[src/rtl/override_sequencer.sv]
// Override sequencer: debounces raw lock/flush/quantum requests and arbitrates
// them into registered pipeline override pulses with authentication checks.
module override_sequencer #(
  parameter int DEBOUNCE_CYCLES    = 4,
  parameter int LOCK_MIN_HOLD      = 8,
  parameter int FLUSH_PULSE_CYCLES = 2,
  parameter int COOLDOWN_CYCLES    = 4
) (
  input  logic       clk,
  input  logic       reset,
  input  logic       analog_lock_req,
  input  logic       analog_flush_req,
  input  logic       quantum_req,
  input  logic       override_authentication_valid,
  input  logic [1:0] mission_profile,
  output logic       lock_out,
  output logic       flush_out,
  output logic       quantum_out,
  output logic [1:0] active_source,
  output logic       busy,
  output logic       auth_fault,
  output logic [7:0] fault_count
);

  localparam int DW = $clog2(DEBOUNCE_CYCLES + 1);
  localparam int M1 = (LOCK_MIN_HOLD > FLUSH_PULSE_CYCLES) ?
                      LOCK_MIN_HOLD : FLUSH_PULSE_CYCLES;
  localparam int M2 = (M1 > COOLDOWN_CYCLES) ? M1 : COOLDOWN_CYCLES;
  localparam int TMAX = (M2 > 1) ? M2 : 1;
  localparam int TW = $clog2(TMAX + 1);

  localparam logic [DW-1:0] C_DB    = DW'(DEBOUNCE_CYCLES);
  localparam logic [TW-1:0] C_HOLD  = TW'(LOCK_MIN_HOLD);
  localparam logic [TW-1:0] C_FLUSH = TW'(FLUSH_PULSE_CYCLES);
  localparam logic [TW-1:0] C_COOL  = TW'(COOLDOWN_CYCLES);
  localparam logic [TW-1:0] C_ONE   = TW'(1);

  typedef enum logic [2:0] {
    S_IDLE,
    S_QUANTUM,
    S_LOCK,
    S_FLUSH,
    S_COOL
  } state_t;

  state_t        r_state;
  state_t        w_state_nxt;
  logic [TW-1:0] r_tmr;
  logic [TW-1:0] w_tmr_nxt;
  logic [DW-1:0] r_db [3];
  logic [DW-1:0] w_db_nxt [3];
  logic [2:0]    w_raw;
  logic [2:0]    w_qual;
  logic [2:0]    w_qnx;
  logic [1:0]    r_arm;
  logic [1:0]    w_bad;
  logic          w_fault;
  logic          w_lock_ok;
  logic          w_auth;
  logic          r_lock;
  logic          r_flush;
  logic          r_quantum;
  logic [1:0]    r_src;
  logic          r_busy;
  logic          r_fault;
  logic [7:0]    r_fcnt;
  logic          w_lock_o;
  logic          w_flush_o;
  logic          w_quantum_o;
  logic [1:0]    w_src;

  // index 0 = flush, 1 = lock, 2 = quantum
  assign w_raw     = {quantum_req, analog_lock_req, analog_flush_req};
  assign w_auth    = override_authentication_valid;
  assign w_lock_ok = w_auth || (mission_profile == 2'b11);

  always_comb begin
    for (int i = 0; i < 3; i++) begin
      w_db_nxt[i] = '0;
      if (w_raw[i])
        w_db_nxt[i] = (r_db[i] == C_DB) ? C_DB : r_db[i] + 1'b1;
      w_qual[i] = (r_db[i] == C_DB);
      w_qnx[i]  = (w_db_nxt[i] == C_DB);
    end
  end

  // Faults fire on the edge a request becomes qualified, one per episode
  always_comb begin
    w_bad[1] = w_qnx[1] && !w_lock_ok && r_arm[1];
    w_bad[0] = w_qnx[0] && !w_auth && r_arm[0] &&
               !(w_qnx[1] && w_lock_ok);
    w_fault  = (r_state == S_IDLE) && !w_qnx[2] && (|w_bad);
  end

  always_comb begin
    w_state_nxt = r_state;
    w_tmr_nxt   = r_tmr;
    unique case (r_state)
      S_IDLE: begin
        if (w_qual[2]) begin
          w_state_nxt = S_QUANTUM;
          w_tmr_nxt   = '0;
        end else if (w_qual[1] && w_lock_ok) begin
          w_state_nxt = S_LOCK;
          w_tmr_nxt   = C_ONE;
        end else if (w_qual[0] && w_auth) begin
          w_state_nxt = S_FLUSH;
          w_tmr_nxt   = C_ONE;
        end
      end
      S_QUANTUM: begin
        if (!quantum_req) begin
          w_state_nxt = S_COOL;
          w_tmr_nxt   = C_ONE;
        end
      end
      S_LOCK: begin
        if (w_qual[2]) begin
          w_state_nxt = S_QUANTUM;
          w_tmr_nxt   = '0;
        end else if (!analog_lock_req && r_tmr >= C_HOLD) begin
          w_state_nxt = S_COOL;
          w_tmr_nxt   = C_ONE;
        end else if (r_tmr < C_HOLD) begin
          w_tmr_nxt = r_tmr + 1'b1;
        end
      end
      S_FLUSH: begin
        if (w_qual[2]) begin
          w_state_nxt = S_QUANTUM;
          w_tmr_nxt   = '0;
        end else if (r_tmr >= C_FLUSH) begin
          w_state_nxt = S_COOL;
          w_tmr_nxt   = C_ONE;
        end else begin
          w_tmr_nxt = r_tmr + 1'b1;
        end
      end
      S_COOL: begin
        if (w_qual[2]) begin
          w_state_nxt = S_QUANTUM;
          w_tmr_nxt   = '0;
        end else if (r_tmr >= C_COOL) begin
          w_state_nxt = S_IDLE;
          w_tmr_nxt   = '0;
        end else begin
          w_tmr_nxt = r_tmr + 1'b1;
        end
      end
      default: begin
        w_state_nxt = S_IDLE;
        w_tmr_nxt   = '0;
      end
    endcase
  end

  always_comb begin
    w_lock_o    = 1'b0;
    w_flush_o   = 1'b0;
    w_quantum_o = 1'b0;
    w_src       = 2'b00;
    unique case (w_state_nxt)
      S_QUANTUM: begin
        w_lock_o    = 1'b1;
        w_quantum_o = 1'b1;
        w_src       = 2'b11;
      end
      S_LOCK: begin
        w_lock_o = 1'b1;
        w_src    = 2'b10;
      end
      S_FLUSH: begin
        w_flush_o = 1'b1;
        w_src     = 2'b01;
      end
      default: ;
    endcase
  end

  always_ff @(posedge clk) begin
    if (reset) begin
      for (int i = 0; i < 3; i++) r_db[i] <= '0;
      r_state   <= S_IDLE;
      r_tmr     <= '0;
      r_arm     <= 2'b11;
      r_lock    <= 1'b0;
      r_flush   <= 1'b0;
      r_quantum <= 1'b0;
      r_src     <= 2'b00;
      r_busy    <= 1'b0;
      r_fault   <= 1'b0;
      r_fcnt    <= '0;
    end else begin
      for (int i = 0; i < 3; i++) r_db[i] <= w_db_nxt[i];
      for (int i = 0; i < 2; i++) begin
        if (!w_raw[i])
          r_arm[i] <= 1'b1;
        else if (w_fault && w_bad[i])
          r_arm[i] <= 1'b0;
      end
      r_state   <= w_state_nxt;
      r_tmr     <= w_tmr_nxt;
      r_lock    <= w_lock_o;
      r_flush   <= w_flush_o;
      r_quantum <= w_quantum_o;
      r_src     <= w_src;
      r_busy    <= (w_state_nxt != S_IDLE);
      r_fault   <= w_fault;
      if (w_fault && r_fcnt != 8'hFF)
        r_fcnt <= r_fcnt + 8'd1;
    end
  end

  assign lock_out      = r_lock;
  assign flush_out     = r_flush;
  assign quantum_out   = r_quantum;
  assign active_source = r_src;
  assign busy          = r_busy;
  assign auth_fault    = r_fault;
  assign fault_count   = r_fcnt;

endmodule

[config.mk]
export PLATFORM = asap7
export DESIGN_NAME = override_sequencer
export DESIGN_NICKNAME = d
export VERILOG_FILES = /design/src/rtl/override_sequencer.sv
export SDC_FILE = /design/constraint.sdc
export NUM_CORES = 1
export LEC_CHECK = 0
export BUFFER_PORTS_ARGS = -buffer_cell BUFx2_ASAP7_75t_R
export CORE_UTILIZATION = 33
export CORNER = WC
export DETAILED_ROUTE_END_ITERATION = 10
export HOLD_SLACK_MARGIN = 2.0
export SYNTH_ARGS = -nofsm -noshare
export SYNTH_HDL_FRONTEND = slang
export SYNTH_SLANG_ARGS = --single-unit
export TNS_END_PERCENT = 1
[constraint.sdc]
# times in ps, capacitances in fF
create_clock -name clk -period 595 [get_ports clk]
set_clock_uncertainty 15 [all_clocks]
set_input_delay 59.5 -clock clk [delete_from_list [all_inputs] [get_ports clk]]
set_output_delay 59.5 -clock clk [all_outputs]
set_load 1 [all_outputs]
======== Word level (Yosys, flattened, before mapping) ========
Memories as Yosys holds them, arrays and structs flattened.
Cells that the tools add are included.
word-level totals
  register bits after elaboration ......... 24
  latch bits .............................. 0
  memory bits (read-only) ................. 0
  output and inout port bits .............. 15
  memories ................................ 1
  logic and storage cells ................. 110
  bits in writable memories ............... 9
memory list
  memory  words  bits a word  rd ports  clocked after Yosys merged registers in  wr ports  RTL line  source
  r_db    3      3            3         0                                        3         50        logic [DW-1:0] r_db [3];
operators by class
  eq/ne operators ......................... 18
  magnitude comparators ................... 4
  shifts and indexed selects .............. 0
  add/subtract/negate cells ............... 5
  bitwise logic cells ..................... 5
  $mul .................................... 0
  reduce and logical (&&, ||, !) cells .... 27
  mux-type cells .......................... 39
  div/mod/pow operators ................... 0
operators by type and width
  operator               number
  $mux W3                19
  $mux W4                11
  $eq A3 B3 Y1 const B   7
  $pmux W4 S5            1
  $pmux W3 S5            1
  $logic_and A1 B1 Y1    14
  $eq A3 B2 Y1 const B   4
  $add A3 B1 Y3 const B  3
  $add A8 B1 Y8 const B  1
  $ne A8 B8 Y1 const B   1
  $reduce_or A2 Y1       4
  $eq A3 B1 Y1 const B   2
  $mux W1                6
  $pmux W2 S3            1
  $logic_not A1 Y1       5
  $add A4 B1 Y4 const B  1
  $ge A4 B2 Y1 const B   1
  $ge A4 B3 Y1 const B   1
  $ge A4 B4 Y1 const B   1
  $lt A4 B4 Y1 const B   1
  $ne A4 B2 Y1 const B   1
  $ne A4 B4 Y1 const B   1
  $logic_not A3 Y1       1
  $or A1 B1 Y1           3
  6 further kinds        7

======== Longest topological paths before layout ========
Gate-level depths: netlist of run 1.
  depth in word-level cells ............... 10
  mapped depth ............................ 10
  gate-level depth less buffers ........... 6

======== Worst setup path after synthesis of run 1 ========
Ideal clock, no wire load.
  path type ............................... register to register
  start ................................... mem r_db[0][7] (netlist name)
  end ..................................... reg r_src[1] (netlist: active_source[1])
  library setup time ...................... 28.1 ps
  cell stages (with the launch flop) ...... 8
  arrival time ............................ 421.2 ps
  period minus slack after synthesis ...... 464.3 ps
  data required time ...................... 551.9 ps
  path slack .............................. 130.7 ps
  cell sequence ........................... DFFHQNx1 -> NAND2x2 -> OA211x2 -> BUFx6f -> OA211x2 -> AO221x1 -> XOR2x2 -> AND2x2
RTL lines
  item                    RTL line  source
  start: declaration      50
  end signal: assignment  206       r_src <= w_src;
  end: declaration        63        logic [1:0] r_src;

==> metrics.cfg, run 1 <==
[outcome]
status = completed

[placement]
port_buffers = 22
dp_hpwl_um = 325.5
place_area_um2 = 28.39
routabilityCongestion = 0.5245

[clocking]
clk_latency_ps = 75
cts_max_level = 2
clk_pin_slew_worst_paths_ps = 45
clkSinkCount = 33
cts_made_buffers = 5
postCtsSetupBuffers = 0
ctsResizeCount = 0
clk_path_buf_depth = 2
cts_tree = built
root_buffer = BUFx2
hold_buffers = 3

[yosys]
synth.most_common_cell = INVx1
yosysTopAreaCellShare_pct = 37.04
ys_async_sr_fraction_pct = 0
synth_top_area_cell = DFFHQNx1
syn_inst = 213
yosysUniqueCellTypes = 31
syn_area_um2 = 25.98
ys.warnings.count = 2
synth.top_cells.by_count = INVx1 (40), DFFHQNx1 (33), AND3x1 (18), AO21x1 (15), OR3x1 (13)
ys_ff_latch = 33
synth_area_leaders = DFFHQNx1 (37%), INVx1 (6.7%), AND3x1 (6.1%)
ys_seq_area_share_pct = 37.04
syn_area_per_cell_um2 = 0.1220
syn_nets = 221
synth_ff_type = DFFHQNx1

[route]
firstDrtPassIters = 3
routedLengthm2_um = 194
wire_per_inst_um = 1.407
ant_nets = 0
vias = 1787
wl_m4_um = 32
wirelength_um = 422
drtIter0Drc = 50
wl_m3_um = 183
route.detailed.drc = 0
viasPerCell = 5.957

[sta]
fmax_mhz = 2019
fin_tns_setup_ps = 0
rsz0062_at_grt = false
tightest_slew_ps = 169.3
slew_headroom_pct = 47.11
final_max_slew_viol_count = 0
setup_viol = 0
hold_viol_final = 0
period_share_pct = 83.23
min_period_ps = 495.2

[critical_path]
critPathCaptureType = register
arrival_ps = 537
critPathMaxFanout = 12
slowest_delay_ps = 132
worst_setup_path_start_kind = register
crit_required_ps = 636
crit_family = simple AND/OR/NAND/NOR gates
critPathSlowestCell = DFFHQNx1
path_cells = INVx2, AND4x1, OR5x1, AOI211x1, BUFx2, AND3x1, OA21x2
worstSetupPathType = register to register
path_buf_inv = 2

[floorplan]
io_pins = 23
design.core.area_um2 = 76.05
initial_core_util_pct = 34.16
fp.dieH_um = 10.87
row_count = 32
die_w_um = 10.87
die_area_um2 = 118.2

[finish]
finalInstanceArea_um2 = 29.23
nFillCells = 405
regArea_um2 = 9.623
multi_input_area_um2 = 13.28
area_delta_synth_final_pct = 12.51
nNetsFinal = 243
diodes = 0
drive_gt1_share_pct = 32.63

[global_route]
grt_pass1_wl_um = 710
grt_pass1_vias = 1692
grt_use_total_pct = 4.559
grt_overflow = 0
grt_max_degree = 18

[run]
maxCapViolCount = 0

[pwr]
peakVddDrop_uv = 822.1
p_leak_nw = 375.7
cellPowerDensity_nw_per_um2 = 2990

[min_path]
hold_class = input pin to register

## registers in the layout (all words and copies together), names as in the netlist
name           cells
fault_count        8
flush_out          1
r_state            3
lock_out           1
r_arm              2
busy               1
r_db               9
active_source      2
r_tmr              4
quantum_out        1
auth_fault         1
## metrics by stage
| stage | power (mW) | std cells | hold WS [ps] | setup slack [ps] | utilization, % |
|---|---|---|---|---|---|
| 6_report | 0.08740 | 300 | 8.436 | 99.76 | 38.44 |
| 5_1_grt | 0.08987 | 300 | 4.873 | 82.13 | 38.44 |
| 4_1_cts | 0.08821 | 300 | 4.669 | 97.08 | 38.44 |
| 3_5_place_dp | 0.06153 | 289 | 69.46 | 102.0 | 37.33 |
| 3_3_place_gp | 0.06151 | 289 | 70.33 | 110.8 | 37.33 |
| 2_1_floorplan | 0.06047 | 213 | 37.50 | 130.7 | - |
## where the power goes
| group | internal (mW) | leakage [nW] | total (mW) | switching, mW |
|---|---|---|---|---|
| Sequential | 0.0521 | 85.5 | 0.0531 | 0.000978 |
| Combinational | 0.00293 | 282 | 0.00637 | 0.00316 |
| Clock | 0.0109 | 8.60 | 0.0279 | 0.0170 |
| Total | 0.0659 | 376 | 0.0874 | 0.0211 |
## layout make-up
cell class | instances | area share, %
multi-input cells | 126 | 45.44
inverters | 42 | 6.384
clock buffers | 7 | 1.895
flip-flops and latches | 33 | 32.92
clock inverters | 1 | 0.2494
well taps | 64 | 6.384
repair buffers | 27 | 6.733
## kinds of logic after synthesis
kind of cell	count (synthesis)	share of synthesized area (%)
buffers and inverters	54	11.84
xor gates and xnor gates	4	2.469
DFF	33	37.04
AOI/OAI and AO/OA	48	22.62
and+or+nand+nor	74	26.04
## final timing paths
path / start / to / slack [ps] / cells after the start
worst min register to register: fault_count[0] / fault_count[0] / 69 / 1
worst min-delay path: quantum_req / r_db[0][7] / 8 / 2
worst max register to register: r_db[0][6] / fault_count[7] / 100 / 7
worst max-delay path: r_db[0][6] / fault_count[7] / 100 / 7
## worst register-to-register path, stage delays in order (launching register included)
cell and delay (ps):
DFFHQNx1 132, INVx2 29, AND4x1 29, OR5x1 91, AOI211x1 28, BUFx2 63, AND3x1 56, OA21x2 35
## placed cells by master (no fill, tap or decap), drive strengths merged, types with 2 or more instances in the layout
master	count
DFFHQN	33
OR3	13
AOI21	5
OA211	10
OR4	3
AND3	18
AO211	2
INV	43
NOR2	5
NAND2	8
AND4	8
AND2	12
AO21	15
AO221	4
XOR2	4
OR2	5
OA21	3
AOI211	4
BUF	34
## per-layer routing
layer  global-route usage (%)  share of wire [%]
M2                      10.58                 46
M3                      8.025                 43
M6                          0                  0
M4                      1.906                7.6
M7                          0                  0
M5                      1.910                2.6
Power figures use the tool's default switching activity.
==> run 2: changes to the inputs <==
--- a/config.mk
+++ b/config.mk
@@ -5,6 +5,7 @@
 export SDC_FILE = /design/constraint.sdc
 export NUM_CORES = 1
 export LEC_CHECK = 0
+export ABC_AREA = 1
 export BUFFER_PORTS_ARGS = -buffer_cell BUFx2_ASAP7_75t_R
 export CORE_UTILIZATION = 33
 export CORNER = WC
==> constraint.sdc (replaced) <==
# times in ps, capacitances in fF
create_clock -name clk -period 417 [get_ports clk]
set_clock_uncertainty 15 [all_clocks]
set_input_delay 41.7 -clock clk [delete_from_list [all_inputs] [get_ports clk]]
set_output_delay 41.7 -clock clk [all_outputs]
set_load 1 [all_outputs]
==> metrics.cfg, run 2 <==
[outcome]
status = finished with violations
failed_checks = setup timing

[sta]
hold_viol_final = 0  ; unchanged
tightest_slew_ps = 112.5  ; -56.81 ps
fmax_mhz = 2383  ; +18%
slew_headroom_pct = 64.86  ; +18 points
final_max_slew_viol_count = 0  ; unchanged
rsz0062_at_grt = true
setup_slack_ps = -2.663  ; -102.4 ps
min_period_ps = 419.7  ; -75.58 ps
fin_tns_setup_ps = -5.144  ; -5.144 ps
setup_viol = 2  ; +2
whs_ps = 4.074  ; -4.362 ps
period_share_pct = 100.6  ; +17 points

[route]
firstDrtPassIters = 2  ; -1
drtIter0Drc = 6  ; -88%
wire_per_inst_um = 1.368  ; -2.7%
ant_nets = 0  ; unchanged
viasPerCell = 5.426  ; -8.9%
route.detailed.drc = 0  ; unchanged
wl_m4_um = 29  ; -9.4%
wl_m3_um = 241  ; +32%
vias = 1975  ; +11%
wirelength_um = 498  ; +18%
routedLengthm2_um = 212  ; +9.3%

[placement]
routabilityCongestion = 0.5217  ; -0.53%
port_buffers = 22  ; unchanged
dp_hpwl_um = 405.1  ; +24%
placed_cells = 355  ; +23%

[finish]
nNetsFinal = 299  ; +23%
nFillCells = 467  ; +15%
area_delta_synth_final_pct = 15.53
top_register = r_db
final_cells = 364  ; +21%
diodes = 0  ; unchanged
drive_gt1_share_pct = 37.33  ; +4.7 points
utilization_pct = 38.95  ; +0.51 points
final_cell_mix = BUFx2 (40), INVx1 (38), DFFHQNx1 (31)
mostFrequentLayoutCell = BUFx2
largest_reg_flops = 9  ; unchanged

[global_route]
grt_max_degree = 14  ; -4
grt_pass1_wl_um = 863  ; +22%
grt_use_total_pct = 4.788  ; +0.23 points
grt_overflow = 0  ; unchanged
grt_pass1_vias = 2035  ; +20%

[pwr]
power_frac_clock_pct = 37.1  ; +5.2 points
comb_power_share_pct = 9.2  ; +1.9 points
peakVddDrop_uv = 1089  ; +32%
cellPowerDensity_nw_per_um2 = 3821  ; +28%
p_int_uw = 106.7  ; +62%
net-switching-power_uw = 34.98  ; +66%
sw_frac_of_total_pct = 24.61  ; +0.45 points
p_leak_nw = 504.2  ; +34%
total_power_uw = 142.2  ; +63%
seqPwrFrac_pct = 53.7  ; -7.1 points

[clocking]
clk_latency_ps = 80  ; +4 ps
clkSinkCount = 33  ; unchanged
cts_tree = built
clk_path_buf_depth = 2  ; unchanged
postCtsSetupBuffers = 0  ; unchanged
cts_made_buffers = 5  ; unchanged
cts_max_level = 2  ; unchanged
clk_pin_slew_worst_paths_ps = 49  ; +4 ps
root_buffer = BUFx2

[yosys]
ys_async_sr_fraction_pct = 0  ; unchanged
syn_inst = 255  ; +20%
synth_ff_type = DFFHQNx1
ys.warnings.count = 2  ; unchanged
synth_area_leaders = DFFHQNx1 (30%), NOR2x1 (7.9%), AOI21x1 (7.2%)
syn_area_um2 = 32.21  ; +24%
yosysTopAreaCellShare_pct = 29.88  ; -7.2 points
yosysUniqueCellTypes = 32  ; +3.2%
synth.most_common_cell = INVx1
ys_ff_latch = 33  ; unchanged
syn_area_per_cell_um2 = 0.1263  ; +3.5%
ys_seq_area_share_pct = 29.88  ; -7.2 points
synth.top_cells.by_count = INVx1 (39), DFFHQNx1 (33), NOR2x1 (29), AOI21x1 (20), OAI21x1 (20)
syn_nets = 263  ; +19%
synth_top_area_cell = DFFHQNx1

[critical_path]
critPathCaptureType = register
worstSetupPathType = register to register
crit_required_ps = 460  ; -177 ps
arrival_ps = 462  ; -74 ps
critPathMaxFanout = 10  ; -2
reg2regPathDepth = 8  ; +1
worst_setup_path_start_kind = register

[floorplan]
die_area_um2 = 141.1  ; +19%
fp.dieH_um = 11.88  ; +9.3%
row_count = 36  ; +13%
die_w_um = 11.88  ; +9.3%
design.core.area_um2 = 95.53  ; +26%
io_pins = 23  ; unchanged
initial_core_util_pct = 33.71  ; -0.45 points

[min_path]
hold_class = input pin to register
hold_path_depth = 4  ; +2

[run]
maxCapViolCount = 0  ; unchanged

[run 2: layout make-up]
class	count	area, µm²	share of cell area [%]
clock buffer	8	0.8456	2.273
tap	72	2.100	5.643
timing repair buffer	35	2.624	7.053
inverter	48	2.333	6.270
multi-input combinational	168	19.65	52.82
sequential	33	9.652	25.94
[run 2: worst paths after layout]
check / slack, ps / end / from
setup / recovery: -3 / flush_out / r_db[0][7]
hold / removal: 4 / r_arm[0] / analog_flush_req
setup reg to reg: -3 / flush_out / r_db[0][7]
hold reg to reg: 72 / r_arm[0] / r_arm[0]
[run 2: logic make-up (layout without fill, tap and decap cells)]
logic type,count (synthesis),after routing,share of synthesized area (%)
simple gates,104,104,37.35
compound gates,56,56,19.65
buf+inv,54,91,9.099
flops,33,33,29.88
xor+xnor,8,8,4.029
[run 2: repair_timing]
item | 4_1_cts | 5_1_grt
pin swaps | 2 | 9
setup endpoints to repair | 3 | 16
endpoints found under the hold margin | 3 | 0
resized for setup | 0 | 4
hold buffers | 1 | 0
[run 2: metal layers]
| metal | vias up | GRT usage [%] | share of wire (%) |
|---|---|---|---|
| M7 | - | 0 | 0 |
| M6 | 0 | 0 | 0 |
| M5 | 0 | 1.566 | 3.0 |
| M4 | 15 | 1.832 | 5.8 |
| M3 | 51 | 9.649 | 48 |
| M2 | 1041 | 10.31 | 43 |
| M1 | 868 | - | - |
[run 2: metrics by stage]
stage	cell area, µm²	worst slack (ps)
2_1_floorplan	32.21	21.56
3_3_place_gp	36.23	7.799
3_5_place_dp	36.23	3.797
4_1_cts	37.15	-3.197
5_1_grt	37.21	-16.98
6_report	37.21	-2.663
[run 2: worst max-delay path, cell delays in order (launching register included)]
cell,delay [ps]
DFFHQNx1,113
NAND2x2,39
NOR2x2,34
INVx6,30
NAND2x2,22
AO21x1,43
NAND2x2,34
AND2x4,36
OA21x2,31
[run 2: power groups by stage]
stage	Combinational, mW	Sequential [mW]	Clock (mW)
finish	0.0131	0.0763	0.0528
global route	0.0139	0.0763	0.0562
CTS	0.0132	0.0762	0.0538
detailed placement	0.0131	0.0794	0
global placement	0.0130	0.0794	0
floorplan	0.0105	0.0793	0
==> run 3: changes to the inputs <==
--- a/config.mk
+++ b/config.mk
@@ -9,6 +9,7 @@
 export BUFFER_PORTS_ARGS = -buffer_cell BUFx2_ASAP7_75t_R
 export CORE_UTILIZATION = 33
 export CORNER = WC
+export CTS_BUF_LIST = BUFx16f_ASAP7_75t_R
 export DETAILED_ROUTE_END_ITERATION = 10
 export HOLD_SLACK_MARGIN = 2.0
 export SYNTH_ARGS = -nofsm -noshare
==> metrics.cfg, run 3 (same netlist as run 2, synthesis figures left out) <==
[clocking]
clk_path_buf_depth = 2  ; unchanged
clkSinkCount = 33  ; unchanged
cts_tree = built
clk_latency_ps = 55  ; -25 ps
cts_max_level = 2  ; unchanged
root_buffer = BUFx16f
cts_made_buffers = 5  ; unchanged
clk_pin_slew_worst_paths_ps = 14  ; -35 ps

[sta]
hold_viol_final = 0  ; unchanged
rsz0062_at_grt = true
fin_tns_setup_ps = 0  ; +5.144 ps
tightest_slew_ps = 112.4  ; -0.03366 ps
min_period_ps = 406.8  ; -12.84 ps
final_max_slew_viol_count = 0  ; unchanged
setup_viol = 0  ; -2
fmax_mhz = 2458  ; +3.2%
setup_slack_ps = 10.17  ; +12.84 ps
slew_headroom_pct = 64.87  ; about the same
period_share_pct = 97.56  ; -3.1 points

[global_route]
grt_pass1_vias = 2021  ; -0.69%
grt_max_degree = 14  ; unchanged
grt_use_total_pct = 4.748  ; -0.041 points
grt_overflow = 0  ; unchanged
grt_pass1_wl_um = 864  ; +0.12%

[route]
wirelength_um = 496  ; -0.40%
ant_nets = 0  ; unchanged
drtIter0Drc = 21  ; +15
wire_per_inst_um = 1.355  ; -0.95%
firstDrtPassIters = 4  ; +2
route.detailed.drc = 0  ; unchanged
vias = 1962  ; -0.66%
viasPerCell = 5.361  ; -1.2%

[placement]
routabilityCongestion = 0.5217  ; unchanged
port_buffers = 22  ; unchanged
dp_hpwl_um = 405.1  ; unchanged
placed_cells = 355  ; unchanged
pre_cts_ws_ps = 3.797  ; unchanged

[critical_path]
critPathCaptureType = register
worst_setup_path_start_kind = register
path_common_cell = NOR2x2
worstSetupPathType = register to register
critPathMaxFanout = 10  ; unchanged
critPathSlowestCell = DFFHQNx1
arrival_ps = 427  ; -36 ps
crit_required_ps = 437  ; -23 ps
slowest_delay_ps = 104  ; -9 ps
path_cells = NAND2x2, NOR2x2, INVx6, NAND2x2, AOI211x1, NOR2x2, INVx2, AO21x2, NOR2x2

[floorplan]
io_pins = 23  ; unchanged
die_area_um2 = 141.1  ; unchanged
initial_core_util_pct = 33.71  ; unchanged
die_w_um = 11.88  ; unchanged
design.core.area_um2 = 95.53  ; unchanged
fp.dieH_um = 11.88  ; unchanged
row_count = 36  ; unchanged

[finish]
final_cell_mix = INVx1 (39), BUFx2 (35), DFFHQNx1 (32)
multi_input_area_um2 = 19.65  ; unchanged
drive_gt1_share_pct = 37.07  ; -0.25 points
area_delta_synth_final_pct = 18.83
largest_reg_flops = 9  ; unchanged
regArea_um2 = 9.637  ; -0.15%
mostFrequentLayoutCell = INVx1
final_cells = 366  ; +0.55%
utilization_pct = 40.06  ; +1.1 points
nNetsFinal = 301  ; +0.67%
diodes = 0  ; unchanged
top_register = r_db
nFillCells = 461  ; -1.3%

[pwr]
p_leak_nw = 532.1  ; +5.5%
power_frac_clock_pct = 51.9  ; +15 points
peakVddDrop_uv = 2327  ; +110%
cellPowerDensity_nw_per_um2 = 4930  ; +29%
comb_power_share_pct = 6.9  ; -2.3 points
seqPwrFrac_pct = 41.2  ; -13 points
p_int_uw = 146.9  ; +38%
net-switching-power_uw = 41.31  ; +18%
sw_frac_of_total_pct = 21.89  ; -2.7 points

[run]
maxCapViolCount = 0  ; unchanged

[min_path]
hold_class = input pin to register

[outcome]
status = completed

run 3: changes by cell type in the layout (fill, tap and decap cells not counted), sizes merged:
cell,before,now
BUF,43,42
INV,48,51
run 3: layout make-up:
class | instances | share of cell area, %
Tap cell | 72 | 5.486
Clock buffer | 5 | 4.190
Timing Repair Buffer | 37 | 7.276
Multi-Input combinational cell | 168 | 51.35
Clock inverter | 3 | 0.4190
Inverter | 48 | 6.095
Sequential cell | 33 | 25.18
run 3: final timing paths:
kind	from	end	slack (ps)	cells past startpoint
setup / recovery	r_db[0][6]	r_tmr[0]	10	9
hold reg to reg	r_arm[0]	r_arm[0]	73	1
hold / removal	reset	busy	32	2
setup reg to reg	r_db[0][6]	r_tmr[0]	10	9
run 3: per-stage QoR:
step	area [µm²]	power (mW)	hold WS (ps)
detailed placement	36.23	0.09252	72.08
global route	38.27	0.1934	39.74
global placement	36.23	0.09238	72.12
finish	38.27	0.1887	32.44
CTS	38.00	0.1895	34.75
floorplan	32.21	0.08978	39.37
run 3: critical path, delay by kind of cell, from the launching register on:
family          cells  cell delay (ps)
simple gates        5              144
flops               1              104
compound gates      2               73
buf+inv             2               48
run 3: power groups by stage:
stage                     registers, mW  clock network [mW]  logic, mW
final                            0.0777              0.0979     0.0131
after global routing             0.0777               0.102     0.0139
after CTS                        0.0777              0.0987     0.0131
after detailed placement         0.0794                   0     0.0131
after global placement           0.0794                   0     0.0130
after floorplan                  0.0793                   0     0.0105
run 3: per-layer routing:
metal  global-route usage (%)  up-vias  routed length [µm]
M5                      1.295        0                  11
M6                          0        0                   0
M2                      10.50     1036                 215
M3                      9.515       42                 241
M1                          -      872                   -
M7                          0        -                   0
M4                      1.832       12                  27
run 3: what timing repair did:
| item | CTS | global route |
|---|---|---|
| hold buffers | 0 | 0 |
| setup endpoints to repair | 0 | 14 |
| resized for setup | 0 | 3 |
| setup buffers | 0 | 3 |
